File: src/rtl/e15_prog_loader.sv
// e15_prog_loader: nibble-stream program loader filling a 16 x 12-bit instruction
// memory, with checksum verification and a processor hold until a good load.
module e15_prog_loader (
    input  logic        clk,
    input  logic        rst_n,
    input  logic        start,
    input  logic        in_valid,
    input  logic [3:0]  in_data,
    output logic        in_ready,
    input  logic [3:0]  fetch_addr,
    output logic [11:0] fetch_data,
    output logic        cpu_hold,
    output logic        done,
    output logic        load_ok,
    output logic        load_err,
    output logic [4:0]  words_loaded
);
    typedef enum logic [2:0] {IDLE, GET_LEN, GET_HI, GET_MID, GET_LO, GET_CHK} state_t;

    state_t      state_q, state_d;
    logic [11:0] mem_q [16];
    logic [11:0] mem_d [16];
    logic [3:0]  addr_q, addr_d, len_q, len_d, sum_q, sum_d, hi_q, hi_d, mid_q, mid_d;
    logic [4:0]  wl_q, wl_d;
    logic        cpu_hold_q, cpu_hold_d, done_q, done_d, load_ok_q, load_ok_d, load_err_q, load_err_d;
    logic        acc;

    assign acc = in_valid && in_ready;

    always_ff @(posedge clk or negedge rst_n) begin
        if (!rst_n) begin
            state_q    <= IDLE;
            for (int i = 0; i < 16; i++) mem_q[i] <= 12'h000;
            addr_q     <= '0;
            len_q      <= '0;
            sum_q      <= '0;
            hi_q       <= '0;
            mid_q      <= '0;
            wl_q       <= '0;
            cpu_hold_q <= 1'b1;
            done_q     <= 1'b0;
            load_ok_q  <= 1'b0;
            load_err_q <= 1'b0;
        end else begin
            state_q    <= state_d;
            mem_q      <= mem_d;
            addr_q     <= addr_d;
            len_q      <= len_d;
            sum_q      <= sum_d;
            hi_q       <= hi_d;
            mid_q      <= mid_d;
            wl_q       <= wl_d;
            cpu_hold_q <= cpu_hold_d;
            done_q     <= done_d;
            load_ok_q  <= load_ok_d;
            load_err_q <= load_err_d;
        end
    end

    // start wins over a nibble offered in the same cycle
    always_comb begin
        state_d = state_q;
        if (start) state_d = GET_LEN;
        else if (acc) begin
            case (state_q)
                GET_LEN: state_d = GET_HI;
                GET_HI:  state_d = GET_MID;
                GET_MID: state_d = GET_LO;
                GET_LO:  state_d = (addr_q == len_q) ? GET_CHK : GET_HI;
                GET_CHK: state_d = IDLE;
                default: state_d = state_q;
            endcase
        end
    end

    always_comb begin
        mem_d      = mem_q;
        addr_d     = addr_q;
        len_d      = len_q;
        sum_d      = sum_q;
        hi_d       = hi_q;
        mid_d      = mid_q;
        wl_d       = wl_q;
        cpu_hold_d = cpu_hold_q;
        done_d     = 1'b0;
        load_ok_d  = load_ok_q;
        load_err_d = load_err_q;
        if (start) begin
            addr_d     = '0;
            sum_d      = '0;
            wl_d       = '0;
            cpu_hold_d = 1'b1;
            load_ok_d  = 1'b0;
            load_err_d = 1'b0;
        end else if (acc) begin
            sum_d = (state_q == GET_CHK) ? sum_q : sum_q + in_data;
            case (state_q)
                GET_LEN: len_d = in_data;
                GET_HI:  hi_d = in_data;
                GET_MID: mid_d = in_data;
                GET_LO: begin
                    mem_d[addr_q] = {hi_q, mid_q, in_data};
                    wl_d          = wl_q + 5'd1;
                    addr_d        = (addr_q == len_q) ? addr_q : addr_q + 4'd1;
                end
                GET_CHK: begin
                    done_d     = 1'b1;
                    load_ok_d  = (in_data == sum_q);
                    load_err_d = (in_data != sum_q);
                    cpu_hold_d = (in_data != sum_q);
                end
                default: done_d = 1'b0;
            endcase
        end
    end

    always_comb begin
        in_ready     = (state_q != IDLE);
        fetch_data   = mem_q[fetch_addr];
        cpu_hold     = cpu_hold_q;
        done         = done_q;
        load_ok      = load_ok_q;
        load_err     = load_err_q;
        words_loaded = wl_q;
    end
endmodule

File: config.mk
export PLATFORM = ihp-sg13g2
export DESIGN_NAME = e15_prog_loader
export DESIGN_NICKNAME = d
export VERILOG_FILES = /design/src/rtl/e15_prog_loader.sv
export SDC_FILE = /design/constraint.sdc
export NUM_CORES = 1
export LEC_CHECK = 0
export ABC_AREA = 1
export BUFFER_PORTS_ARGS = -buffer_cell sg13g2_buf_2
export CAP_MARGIN = 20
export CELL_PAD_IN_SITES_DETAIL_PLACEMENT = 1
export CELL_PAD_IN_SITES_GLOBAL_PLACEMENT = 1
export CORE_AREA = 18 18 283 207
export CTS_CLUSTER_DIAMETER = 40
export DETAILED_ROUTE_END_ITERATION = 8
export DIE_AREA = 0 0 301 225
export PLACE_DENSITY_LB_ADDON = 0.1
export SLEW_MARGIN = 10
export SYNTH_ARGS = -nofsm -noshare
export SYNTH_HDL_FRONTEND = slang
export SYNTH_SLANG_ARGS = --single-unit
File: constraint.sdc
create_clock -name clk -period 1.35 [get_ports clk]
set_input_delay 0.27 -clock clk [delete_from_list [all_inputs] [get_ports clk]]
set_output_delay 0.27 -clock clk [all_outputs]
set_load 0.01 [all_outputs]
# Word level (Yosys, flattened, before mapping)
# Index checks and enable logic that the tools add are counted.
dict set report classes {
  addsub 3
  multipliers 0
  div 0
  order_cmp 3
  eq_ne 10
  shift 0
  muxes 30
  bitwise_logic 3
  reduce_logical 16
}
# op n
set ops {}
lappend ops {{$bwmux W192} 1}
lappend ops {{$bmux W12 S4} 1}
lappend ops {{$demux W12 S4} 1}
lappend ops {{$mux W12} 3}
lappend ops {{$mux W4} 7}
lappend ops {{$mux W5} 3}
lappend ops {{$pmux W3 S5} 1}
lappend ops {{$reduce_and A3 Y1} 5}
lappend ops {{$ge A5 B5 Y1 const B} 2}
lappend ops {{$mux W1} 10}
lappend ops {{$not A4 Y5} 2}
lappend ops {{$mux W3} 3}
lappend ops {{$eq A4 B4 Y1} 2}
lappend ops {{$reduce_and A2 Y1} 4}
lappend ops {{$eq A3 B2 Y1 const B} 2}
lappend ops {{$eq A3 B3 Y1 const B} 2}
lappend ops {{$reduce_bool A2 Y1} 3}
lappend ops {{$reduce_bool A6 Y1} 1}
lappend ops {{$add A5 B1 Y5 const B} 1}
lappend ops {{$lt A5 B1 Y1 const B} 1}
lappend ops {{$add A4 B1 Y4 const B} 1}
lappend ops {{$add A4 B4 Y4} 1}
lappend ops {{$ne A2 B2 Y1 const B} 2}
lappend ops {{$ne A4 B4 Y1} 1}
lappend ops {{4 further kinds} 5}
dict set report word_totals {
  reg_bits 224
  latch_bits 0
  ramBits 0
  romBits 0
  in_bits 12
  out_inout_bits 22
  wordCells 92
  n_memories 0
}

# Logic depth before layout (Yosys ltp)
# Gate-level depths: netlist of run 1.
dict set report logic_depth {
  depth_word 6
  ltp_mapped 10
  mapped_depth_nobuf 8
}

# Worst setup path after synthesis of run 1
# No wires, ideal clock.
dict set report synth_timing {
  path_type {in2out}
  from {input fetch_addr[2]}
  to {output fetch_data[6]}
  arrival_time_ns 1.089
  setup_slack_ns -0.009
  cell_stages 8
  n_path_buf 3
  cell_sequence {buf_1 inv_1 buf_1 buf_1 a21oi_1 o21ai_1 nand3_1 a21oi_1}
}
dict set report synth_between {
  elab_chain_cells 4
}
# item line_no
set synth_lines {}
lappend synth_lines {{start: declaration} 10} ;# input logic [3:0] fetch_addr,
lappend synth_lines {{$not A4 Y5 (implied by the code)} 119} ;# fetch_data = mem_q[fetch_addr];
lappend synth_lines {{$bmux W12 S4} 119}
lappend synth_lines {{$mux W12 (implied by the code) (2 in series)} 119}
lappend synth_lines {{end: declaration} 11} ;# output logic [11:0] fetch_data,
# No other way between the ends. The select of a mux whose other input is x is not followed.

# Worst setup path after layout of run 1
dict set report layout_timing {
  from {register state_q[1]}
  to {register state_q[1]}
}
dict set report layout_between {
  elab_chain_cells 4
  word_cells_on_any_way 13
}
# item line_no
set layout_lines {}
lappend layout_lines {{start: declaration} 20} ;# state_t state_q, state_d;
lappend layout_lines {{start signal: assignment} 45} ;# state_q <= state_d;
lappend layout_lines {{$eq A3 B3 Y1, or another cell as far along} 65} ;# case (state_q)
lappend layout_lines {{$pmux W3 S5 / $logic_and A1 B1 Y1 (equally long branches)} {65, 28}}
lappend layout_lines {{$mux W3 / $reduce_bool A2 Y1 (equally long branches)} --}
lappend layout_lines {{$mux W3 / $reduce_and A2 Y1 (equally long branches)} --}
# Several ways; a longest one is shown, not always the timed one. The select of a mux whose other input is x is not followed.
# A chain may end at the register's enable or synchronous reset.

==> results of run 1 <==
-- layout make-up --
cell class                 instances  area (um^2)  share of cell area
inverter                          91          559              0.0190
multi-input combinational       1025         9780               0.333
clock buffer                      68         2710              0.0923
clock inverter                    25          183             0.00623
timing repair buffer             351         5170               0.176
sequential                       224        11000               0.374
-- through the flow --
| step | instances | TNS (ns) |
|---|---|---|
| after floorplan | 1474 | 0 |
| after global placement | 1651 | -9.14 |
| after detailed placement | 1652 | -14.07 |
| after CTS | 1755 | -0.242 |
| after global routing | 1784 | -13.53 |
| final | 1784 | -1.31 |
-- metal layers --
| layer | vias to the layer above | global-route usage | part of all wire |
|---|---|---|---|
| Metal1 | 5568 | - | - |
| Metal2 | 5167 | 0.235 | 0.53 |
| Metal3 | 116 | 0.181 | 0.46 |
| Metal4 | 2 | 0 | 0.011 |
| Metal5 | - | 0 | 0.00025 |
-- sequential cells by signal, summed over array words and instances (netlist names) --
signal / flops
addr_q: 4
cpu_hold: 1
done: 1
hi_q: 4
len_q: 4
load_err: 1
load_ok: 1
mem_q: 192
mid_q: 4
state_q: 3
sum_q: 4
words_loaded: 5
-- report_power, final --
group	internal, mW	total (mW)	switching, mW
combinational	0.540	1.41	0.865
clock	6.46	9.16	2.70
sequential	9.25	9.43	0.182
total	16.3	20.0	3.75
-- timing repair --
action / CTS / global route
endpoints found under the hold margin: 0 / 0
pin swaps: 43 / 56
setup endpoints to repair: 83 / 176
setup buffers: 10 / 29
resized for setup: 93 / 375
-- worst max-delay path, stage by stage, from the launching register on --
cell	delay, ns
dfrbpq_2	0.21
buf_1	0.08
buf_1	0.06
buf_1	0.07
buf_1	0.09
buf_1	0.09
buf_1	0.07
buf_1	0.07
buf_1	0.06
buf_1	0.06
buf_1	0.06
buf_1	0.06
buf_1	0.07
buf_1	0.07
buf_1	0.08
nand2_1	0.06
o21ai_1	0.04
-- layout by cell type, fill, tap and decap left out, types with 5 or more instances in the layout --
cell type and count:
inv_4 9, buf_1 149, xor2_1 5, nand3b_1 7, inv_2 20, dfrbpq_2 24
nand2_1 207, nand3_1 259, mux2_1 10, a21oi_1 56, buf_2 69, buf_4 15
buf_16 72, nor3_2 9, nor2_1 32, nor3_1 10, dfrbpq_1 200, o21ai_1 95
nand2b_1 6, buf_8 114, inv_1 85, nand2_2 285, a21oi_2 28
-- worst paths after layout --
check | slack [ns] | from | depth (start not counted) | end
setup reg to reg | -0.09 | state_q[1]$_DFFE_PN0P_ | 16 | state_q[1]$_DFFE_PN0P_
max in group asynchronous | 0.63 | rst_n | 4 | mem_q[50]$_DFFE_PN0P_
hold reg to reg | 0.28 | mem_q[23]$_DFFE_PN0P_ | 2 | mem_q[23]$_DFFE_PN0P_
setup / recovery | -0.09 | state_q[1]$_DFFE_PN0P_ | 16 | state_q[1]$_DFFE_PN0P_
hold / removal | 0.20 | in_data[2] | 3 | mem_q[50]$_DFFE_PN0P_
min in group asynchronous | 0.30 | rst_n | 2 | mem_q[141]$_DFFE_PN0P_
-- logic make-up (layout without fill, tap and decap cells) --
group / after synthesis / count (layout) / share of synthesized area
AOI/OAI and AO/OA: 183 / 183 / 0.0782
xor gates and xnor gates: 8 / 8 / 0.00543
buffers and inverters: 225 / 535 / 0.0843
DFF: 224 / 224 / 0.513
muxes: 10 / 10 / 0.00848
and+or+nand+nor: 824 / 824 / 0.310
==> impl_metrics.env, run 1 <==
export IMPL_design_area_mm2=0.0294
export IMPL_fp_dieArea_mm2=0.0677
export IMPL_gp_congestion=0.449
export IMPL_whs_ns=0.196
export IMPL_start_util=0.437
export IMPL_crit_type="reg -> reg"
export IMPL_wl_per_cell_um=31.0
export IMPL_critPathCaptureType="flop"
export IMPL_wirelength_metal2_um=29000
export IMPL_synth_most_common_cell="nand2_1"
export IMPL_relSlewSlack=0.899
export IMPL_core_area_mm2=0.0490
export IMPL_clkTransAtPathRegs_ns=0.02
export IMPL_post_route_period_util=1.06
export IMPL_grt_pass1_wl_um=82200
export IMPL_n_tap_cell=0
export IMPL_syn_nets=1486
export IMPL_h_tree_depth=3
export IMPL_diodes=0
export IMPL_postCtsHoldBufs=0
export IMPL_fin_nets=1759
export IMPL_placed_cell_area_mm2=0.0238
export IMPL_rsz0062_at_grt="true"
export IMPL_leakage_nw=1300
export IMPL_tightest_slew_ns=0.254
export IMPL_vdd_drop_max_uv=24600
export IMPL_hold_class="in -> reg"
export IMPL_area_growth_syn_to_layout_pct=37.6
export IMPL_die_w_um=301
export IMPL_timing_final_crit_period_ns=1.44
export IMPL_rows=49
export IMPL_syn_area_per_cell_um2=14.5
export IMPL_antenna_found_initial=0
export IMPL_cts_tree="built"
export IMPL_num_io_pins=34
export IMPL_synthTopCellsByCount="nand2_1 (477), nand3_1 (259), dfrbpq_1 (224)"
export IMPL_cp_start_kind="flop"
export IMPL_detail_route_antenna_nets=0
export IMPL_hold_viol=0
export IMPL_slew_violations=0
export IMPL_drive_gt1_frac=0.365
export IMPL_violations="setup timing"
export IMPL_grt_use_total=0.103
export IMPL_arrival_ns=1.63
export IMPL_via_count=10900
export IMPL_fmax_mhz=696
export IMPL_cts_root_buf="buf_8"
export IMPL_fillCellCount=3107
export IMPL_drt_initial_drc_count=493
export IMPL_final_util=0.601
export IMPL_clk_path_buf_depth=3
export IMPL_yosysSeqAreaShare=0.513
export IMPL_vias_per_cell=6.08
export IMPL_ys_top_cells_by_area="dfrbpq_1 (51%), nand2_1 (16%), nand3_1 (11%)"
export IMPL_p_total_mw=20.0
export IMPL_io_buffers=33
export IMPL_metal3WireLength_um=25600
export IMPL_dp_hpwl_um=39700
export IMPL_syn_area_mm2=0.0214
export IMPL_syn_inst=1474
export IMPL_synth_cell_types=24
export IMPL_worstPathRequired_ns=1.54
export IMPL_synth_warnings=1
export IMPL_drv_fanout=0
export IMPL_final_setup_worst_slack_ns=-0.0870
export IMPL_setup_violations=78
export IMPL_fp_dieH_um=225
export IMPL_status="complete, but fails checks"
export IMPL_dr_wl_metal4_um=597
export IMPL_totalWireLength_um=55200
export IMPL_clock_skew_ns=0.00924
export IMPL_path_max_fanout=3
export IMPL_drc=0
export IMPL_clock_latency_ns=0.32
export IMPL_ys_flop_type="dfrbpq_1"
export IMPL_grt_start_max_net_pins=9
export IMPL_dr_pass1_iters=4
export IMPL_grt_pass1_vias=11800
export IMPL_numCtsBuffers=54
export IMPL_gr_total_overflow=0
export IMPL_pwr_density_cell_mw_per_mm2=680
export IMPL_ys_ff_latch=224
export IMPL_synth_top_area_share=0.513
export IMPL_cap_violations=0
export IMPL_clock_sinks=224
export IMPL_synth_largest_area_cell="dfrbpq_1"
export IMPL_dp_worst_setup_slack_ns=-0.179
No activity file was read; power rests on OpenSTA's default activity.
==> run 2, diff against run 1 <==
==> constraint.sdc (replaced) <==
create_clock -name clk -period 1.35 [get_ports clk]
set_input_delay 0.27 -clock clk [delete_from_list [all_inputs] [get_ports clk]]
set_output_delay 0.27 -clock clk [all_outputs]
set_load 0.005 [all_outputs]
==> run 2 against run 1 <==
Effect of this change: the run still ends with setup timing unresolved; setup slack got worse by 0.020 ns; clock skew up 0.0036 ns; critical path type is now reg -> out; cell count fell by 0.90%.
==> impl_metrics.env, run 2 (same netlist as run 1, synthesis figures left out) <==
export IMPL_status="complete, but fails checks"
export IMPL_violations="setup timing"
export IMPL_placed_cell_area_mm2=0.0236
export IMPL_reg2regPathDepth=12
export IMPL_drive_gt1_frac=0.359
export IMPL_hold_viol=0
export IMPL_comb_power_share=0.073
export IMPL_postCtsHoldBufs=0
export IMPL_tightest_slew_ns=0.293
export IMPL_critPathCaptureType="output port"
export IMPL_detail_route_antenna_nets=0
export IMPL_dr_pass1_iters=4
export IMPL_via_count=10800
export IMPL_rows=49
export IMPL_drc=0
export IMPL_hold_path_depth=3
export IMPL_die_w_um=301
export IMPL_slew_violations=0
export IMPL_crit_type="reg -> out"
export IMPL_cts_tree="built"
export IMPL_numCtsBuffers=52
export IMPL_final_cell_mix="nand2_2 (270), nand3_1 (259), nand2_1 (222)"
export IMPL_antenna_found_initial=0
export IMPL_timing_final_crit_period_ns=1.46
export IMPL_drv_fanout=0
export IMPL_gp_congestion=0.460
export IMPL_h_tree_depth=3
export IMPL_rsz0062_at_grt="true"
export IMPL_worstPathCellList="inv_2 > o21ai_1 > a21oi_1 > nand2b_1 > nand3_1 > nand2_2 > buf_2"
export IMPL_relSlewSlack=0.883
export IMPL_hold_class="in -> reg"
export IMPL_seq_power_share=0.481
export IMPL_seqCellArea_mm2=0.0110
export IMPL_clock_skew_ns=0.0128
export IMPL_clkPwrFrac=0.446
export IMPL_setup_violations=21
export IMPL_grt_use_total=0.103
export IMPL_area_growth_syn_to_layout_pct=37.3
export IMPL_grt_pass1_wl_um=82400
export IMPL_leakage_nw=1320
export IMPL_fin_nets=1749
export IMPL_totalWireLength_um=55000
export IMPL_swShare=0.189
export IMPL_design_area_mm2=0.0294
export IMPL_core_area_mm2=0.0490
export IMPL_cpPeakStageDelay_ns=0.19
export IMPL_diodes=0
export IMPL_cpLargestDelayFamily="simple AND/OR/NAND/NOR gates"
export IMPL_clock_latency_ns=0.33
export IMPL_clock_sinks=224
export IMPL_largest_reg_flops=192
export IMPL_fp_dieH_um=225
export IMPL_r2r_end="mem_q[188]$_DFFE_PN0P_"
export IMPL_n_tap_cell=0
export IMPL_p_total_mw=19.6
export IMPL_final_util=0.600
export IMPL_cts_root_buf="buf_8"
export IMPL_fp_dieArea_mm2=0.0677
export IMPL_path_buf_inv=2
export IMPL_fmax_mhz=686
export IMPL_hp_start="in_data[3]"
export IMPL_pwr_density_cell_mw_per_mm2=667
export IMPL_fillCellCount=3071
export IMPL_whs_ns=0.205
export IMPL_worstPathRequired_ns=1.08
export IMPL_final_setup_worst_slack_ns=-0.107
export IMPL_setup_tns_ns=-0.365
export IMPL_vdd_drop_max_uv=21300
export IMPL_cap_violations=0
export IMPL_clkTransAtPathRegs_ns=0.02
export IMPL_arrival_ns=1.19
export IMPL_path_max_fanout=2
export IMPL_start_util=0.437
export IMPL_io_buffers=33
export IMPL_p_sw_mw=3.71
export IMPL_mostFrequentLayoutCell="nand2_2"
export IMPL_p_int_mw=15.9
export IMPL_post_route_period_util=1.08
export IMPL_cp_slowest_cell="dfrbpq_1"
export IMPL_r2r_slack_ns=-0.01
export IMPL_regMostFlops="mem_q"
export IMPL_hold_end="mem_q[111]$_DFFE_PN0P_"
export IMPL_wl_per_cell_um=31.1
export IMPL_gr_total_overflow=0
export IMPL_r2r_start="state_q[1]$_DFFE_PN0P_"
export IMPL_clk_path_buf_depth=3
export IMPL_cp_start_kind="flop"
export IMPL_grt_start_max_net_pins=9
export IMPL_num_io_pins=34
export IMPL_dp_hpwl_um=39800
export IMPL_multi_input_area_mm2=0.00974
export IMPL_grt_pass1_vias=11700
export IMPL_vias_per_cell=6.11
export IMPL_drt_initial_drc_count=434
run 2: cell types whose count changed in the layout (fill, tap and decap cells not counted), moves of 3 or more:
| cell | delta |
|---|---|
| nand2_2 | -15 |
| inv_2 | +3 |
| nand2_1 | +15 |
| dfrbpq_2 | -6 |
| buf_4 | -5 |
| buf_1 | -17 |
| dfrbpq_1 | +6 |
| buf_2 | +11 |
| inv_4 | -4 |
| buf_16 | +9 |
| buf_8 | -12 |
run 2: how the worst max path moves through the flow:
stage / from / to / slack [ns] / depth (start not counted)
2_1_floorplan: fetch_addr[2] / fetch_data[6] / 0.02 / 8
3_5_place_dp: fetch_addr[2] / fetch_data[2] / -0.21 / 10
5_1_grt: mem_q[62]$_DFFE_PN0P_ / fetch_data[2] / -0.22 / 7
6_report: mem_q[62]$_DFFE_PN0P_ / fetch_data[2] / -0.11 / 7
3_3_place_gp: fetch_addr[2] / fetch_data[6] / -0.19 / 11
4_1_cts: mem_q[62]$_DFFE_PN0P_ / fetch_data[2] / -0.14 / 7
run 2: tightest hold or removal path, cell delays in order:
cell,delay [ns]
buf_2,0.12
nand3_1,0.06
nand2_1,0.04
run 2: power by group through the flow:
| stage | sequential, mW | combinational, mW | clock, mW |
|---|---|---|---|
| after global routing | 9.44 | 1.57 | 9.04 |
| final | 9.42 | 1.43 | 8.73 |
| after global placement | 9.48 | 1.23 | 0 |
| after detailed placement | 9.48 | 1.25 | 0 |
| after CTS | 9.41 | 1.33 | 8.74 |
| after floorplan | 9.36 | 0.669 | 0 |
run 2: repair_timing:
action / 4_1_cts / 5_1_grt
setup buffers: 16 / 33
resized for setup: 63 / 404
endpoints found under the setup margin: 86 / 200
endpoints found under the hold margin: 0 / 0
pin swaps: 34 / 79
run 2: stage by stage:
| stage | cells | worst slack [ns] |
|---|---|---|
| floorplan | 1474 | 0.0213 |
| global route | 1768 | -0.221 |
| finish | 1768 | -0.107 |
| global placement | 1640 | -0.186 |
| detailed placement | 1640 | -0.208 |
| CTS | 1740 | -0.144 |
run 2: cell type report:
cell class	count	area share
clock buffers	62	0.0869
clock inverters	23	0.00568
inverters	91	0.0187
multi-input cells	1025	0.332
flip-flops and latches	224	0.375
repair buffers	343	0.182
run 2: layer usage:
metal	global-route usage	share of wire	routed length, um	vias up
Metal5	0	0	0	-
Metal4	0	0.014	786	0
Metal3	0.184	0.47	26000	116
Metal2	0.232	0.51	28300	5155
Metal1	-	-	-	5532
==> run 3, diff against run 2 <==
--- a/config.mk
+++ b/config.mk
@@ -15,6 +15,7 @@
 export DETAILED_ROUTE_END_ITERATION = 8
 export DIE_AREA = 0 0 301 225
 export PLACE_DENSITY_LB_ADDON = 0.1
+export SETUP_SLACK_MARGIN = 0.3
 export SLEW_MARGIN = 10
 export SYNTH_ARGS = -nofsm -noshare
 export SYNTH_HDL_FRONTEND = slang
==> run 3 against run 2 <==
Effect of this change: the flow still finishes with violations (setup timing); setup slack gained 0.041 ns; global-route usage grew 0.58 points; critical path depth grew 3; hold slack lost 0.024 ns; clock power grew 6.4%; cell count grew 2.4%; via count grew 1.1%; routed wire length grew 5.2%; register-to-register slack lost 0.05 ns; core utilization grew 2.0 points; sequential share of layout area shrank 1.1 points; critical endpoint is now fetch_data[4]; largest cell class unchanged; largest power group unchanged.
==> impl_metrics.env, run 3 (same netlist as run 1, synthesis figures left out) <==
export IMPL_status="complete, but fails checks"
export IMPL_violations="setup timing"
export IMPL_core_area_mm2=0.0490
export IMPL_n_tap_cell=0
export IMPL_grt_pass1_vias=11700
export IMPL_cpPeakStageDelay_ns=0.15
export IMPL_path_max_fanout=8
export IMPL_largest_reg_flops=192
export IMPL_fillCellCount=3011
export IMPL_dp_hpwl_um=40200
export IMPL_leakage_nw=1280
export IMPL_h_tree_depth=3
export IMPL_relSlewSlack=0.893
export IMPL_die_w_um=301
export IMPL_cts_tree="built"
export IMPL_drv_fanout=0
export IMPL_postCtsHoldBufs=0
export IMPL_top_layer_used="Metal4"
export IMPL_crit_top_cell="buf_16"
export IMPL_gr_total_overflow=0
export IMPL_clk_path_buf_depth=3
export IMPL_fp_dieH_um=225
export IMPL_drt_initial_drc_count=534
export IMPL_io_buffers=33
export IMPL_num_io_pins=34
export IMPL_clock_latency_ns=0.33
export IMPL_p_int_mw=16.3
export IMPL_detail_route_antenna_nets=0
export IMPL_fmax_mhz=706
export IMPL_antenna_found_initial=0
export IMPL_fp_dieArea_mm2=0.0677
export IMPL_grt_use_total=0.109
export IMPL_grt_pass1_wl_um=86000
export IMPL_dr_wl_metal4_um=876
export IMPL_vias_per_cell=6.03
export IMPL_numCtsBuffers=53
export IMPL_tightest_slew_ns=0.267
export IMPL_clock_sinks=224
export IMPL_timing_final_crit_period_ns=1.42
export IMPL_final_cell_mix="nand2_2 (311), nand3_1 (259), dfrbpq_1 (190)"
export IMPL_fin_nets=1787
export IMPL_dr_pass1_iters=4
export IMPL_totalWireLength_um=57900
export IMPL_seq_power_share=0.469
export IMPL_cts_root_buf="buf_8"
export IMPL_path_buf_inv=5
export IMPL_cap_violations=0
export IMPL_grt_start_max_net_pins=9
export IMPL_rows=49
export IMPL_final_setup_worst_slack_ns=-0.0663
export IMPL_crit_type="in -> out"
export IMPL_placed_cells=1652
export IMPL_start_util=0.437
export IMPL_arrival_ns=1.15
export IMPL_swShare=0.190
export IMPL_setup_violations=52
export IMPL_vdd_drop_max_uv=34800
export IMPL_worstPathCellList="buf_16 > buf_16 > buf_16 > buf_8 > o21ai_1 > a21oi_1 > o21ai_1 > nand3_1 > nand2_1 > buf_2"
export IMPL_comb_power_share=0.071
export IMPL_cp_start_kind="primary input"
export IMPL_wirelength_metal2_um=31000
export IMPL_clock_skew_ns=0.0116
export IMPL_critPathCaptureType="output port"
export IMPL_hold_class="in -> reg"
export IMPL_clkTransAtPathRegs_ns=0.02
export IMPL_rsz0062_at_grt="true"
export IMPL_p_total_mw=20.2
export IMPL_pwr_density_cell_mw_per_mm2=664
export IMPL_cpLargestDelayFamily="buffers and inverters"
export IMPL_diodes=0
export IMPL_cp_slowest_cell="nand3_1"
export IMPL_p_sw_mw=3.83
export IMPL_area_growth_syn_to_layout_pct=42.0
export IMPL_metal3WireLength_um=26100
export IMPL_via_count=10900
export IMPL_hold_viol=0
export IMPL_post_route_period_util=1.05
export IMPL_gp_congestion=0.451
export IMPL_final_cell_count_no_fill=1811
export IMPL_drive_gt1_frac=0.403
export IMPL_slew_violations=0
export IMPL_regMostFlops="mem_q"
export IMPL_clkPwrFrac=0.460
export IMPL_mostFrequentLayoutCell="nand2_2"
export IMPL_drc=0
export IMPL_worstPathRequired_ns=1.08
export IMPL_wl_per_cell_um=32.0
-- run 3: cell types whose count changed in the layout (fill, tap and decap cells not counted), moves of 6 or more --
cell	previous run	this run
dfrbpq_2	18	34
nand2_1	222	181
inv_2	23	31
inv_1	84	73
buf_1	132	142
buf_2	80	94
buf_8	102	108
dfrbpq_1	206	190
nand2_2	270	311
buf_16	81	90
-- run 3: final timing paths --
check	startpoint	to	slack, ns	cells after the start
setup / recovery	fetch_addr[2]	fetch_data[4]	-0.07	10
hold / removal	start	words_loaded[0]$_DFFE_PN0P_	0.18	4
setup reg to reg	state_q[2]$_DFFE_PN0P_	mem_q[107]$_DFFE_PN0P_	-0.06	11
hold reg to reg	mem_q[44]$_DFFE_PN0P_	mem_q[44]$_DFFE_PN0P_	0.28	2
max in group asynchronous	rst_n	mem_q[128]$_DFFE_PN0P_	0.67	4
min in group asynchronous	rst_n	mem_q[66]$_DFFE_PN0P_	0.26	2
-- run 3: metal layers --
metal / global-route usage / vias up
Metal2: 0.257 / 5182
Metal5: 0 / -
Metal4: 0.000939 / 0
Metal1: - / 5608
Metal3: 0.184 / 127
-- run 3: power groups by stage --
stage                     clock [mW]  sequential (mW)  combinational [mW]
after floorplan                    0             9.36               0.748
after global placement             0             9.50                1.23
after detailed placement           0             9.51                1.25
after CTS                       9.28             9.45                1.36
after global routing            9.58             9.47                1.56
final                           9.29             9.45                1.43
-- run 3: cell type report --
cell class / count / area [um^2] / share of cell area
repair buffers: 380 / 5970 / 0.197
clock buffers: 69 / 2760 / 0.0909
clock inverters: 22 / 151 / 0.00496
multi-input cells: 1025 / 9840 / 0.324
inverters: 91 / 601 / 0.0198
flip-flops and latches: 224 / 11000 / 0.363
-- run 3: worst reg2reg max path: cells and delay by family, from the launching register on --
kind	cells	stage delay, ns
buffers and inverters	5	0.44
flip-flops	1	0.20
AND/OR/NAND/NOR	6	0.65
-- run 3: per-stage QoR --
step           utilization  area (um^2)  hold slack, ns  worst slack [ns]  setup TNS (ns)
6_report             0.620        30400           0.181           -0.0663           -1.41
5_1_grt              0.620        30400           0.161            -0.174           -9.94
3_3_place_gp         0.492        24100           0.271            -0.184           -2.26
2_1_floorplan            -        22500           0.265             0.131               0
4_1_cts              0.598        29300           0.135           -0.0796          -0.363
3_5_place_dp         0.492        24100           0.278            -0.398           -6.18
-- run 3: what timing repair did --
item,in CTS,in global routing
setup endpoints to repair,221,228
pin swaps,89,75
setup buffers,40,28
resized for setup,331,174
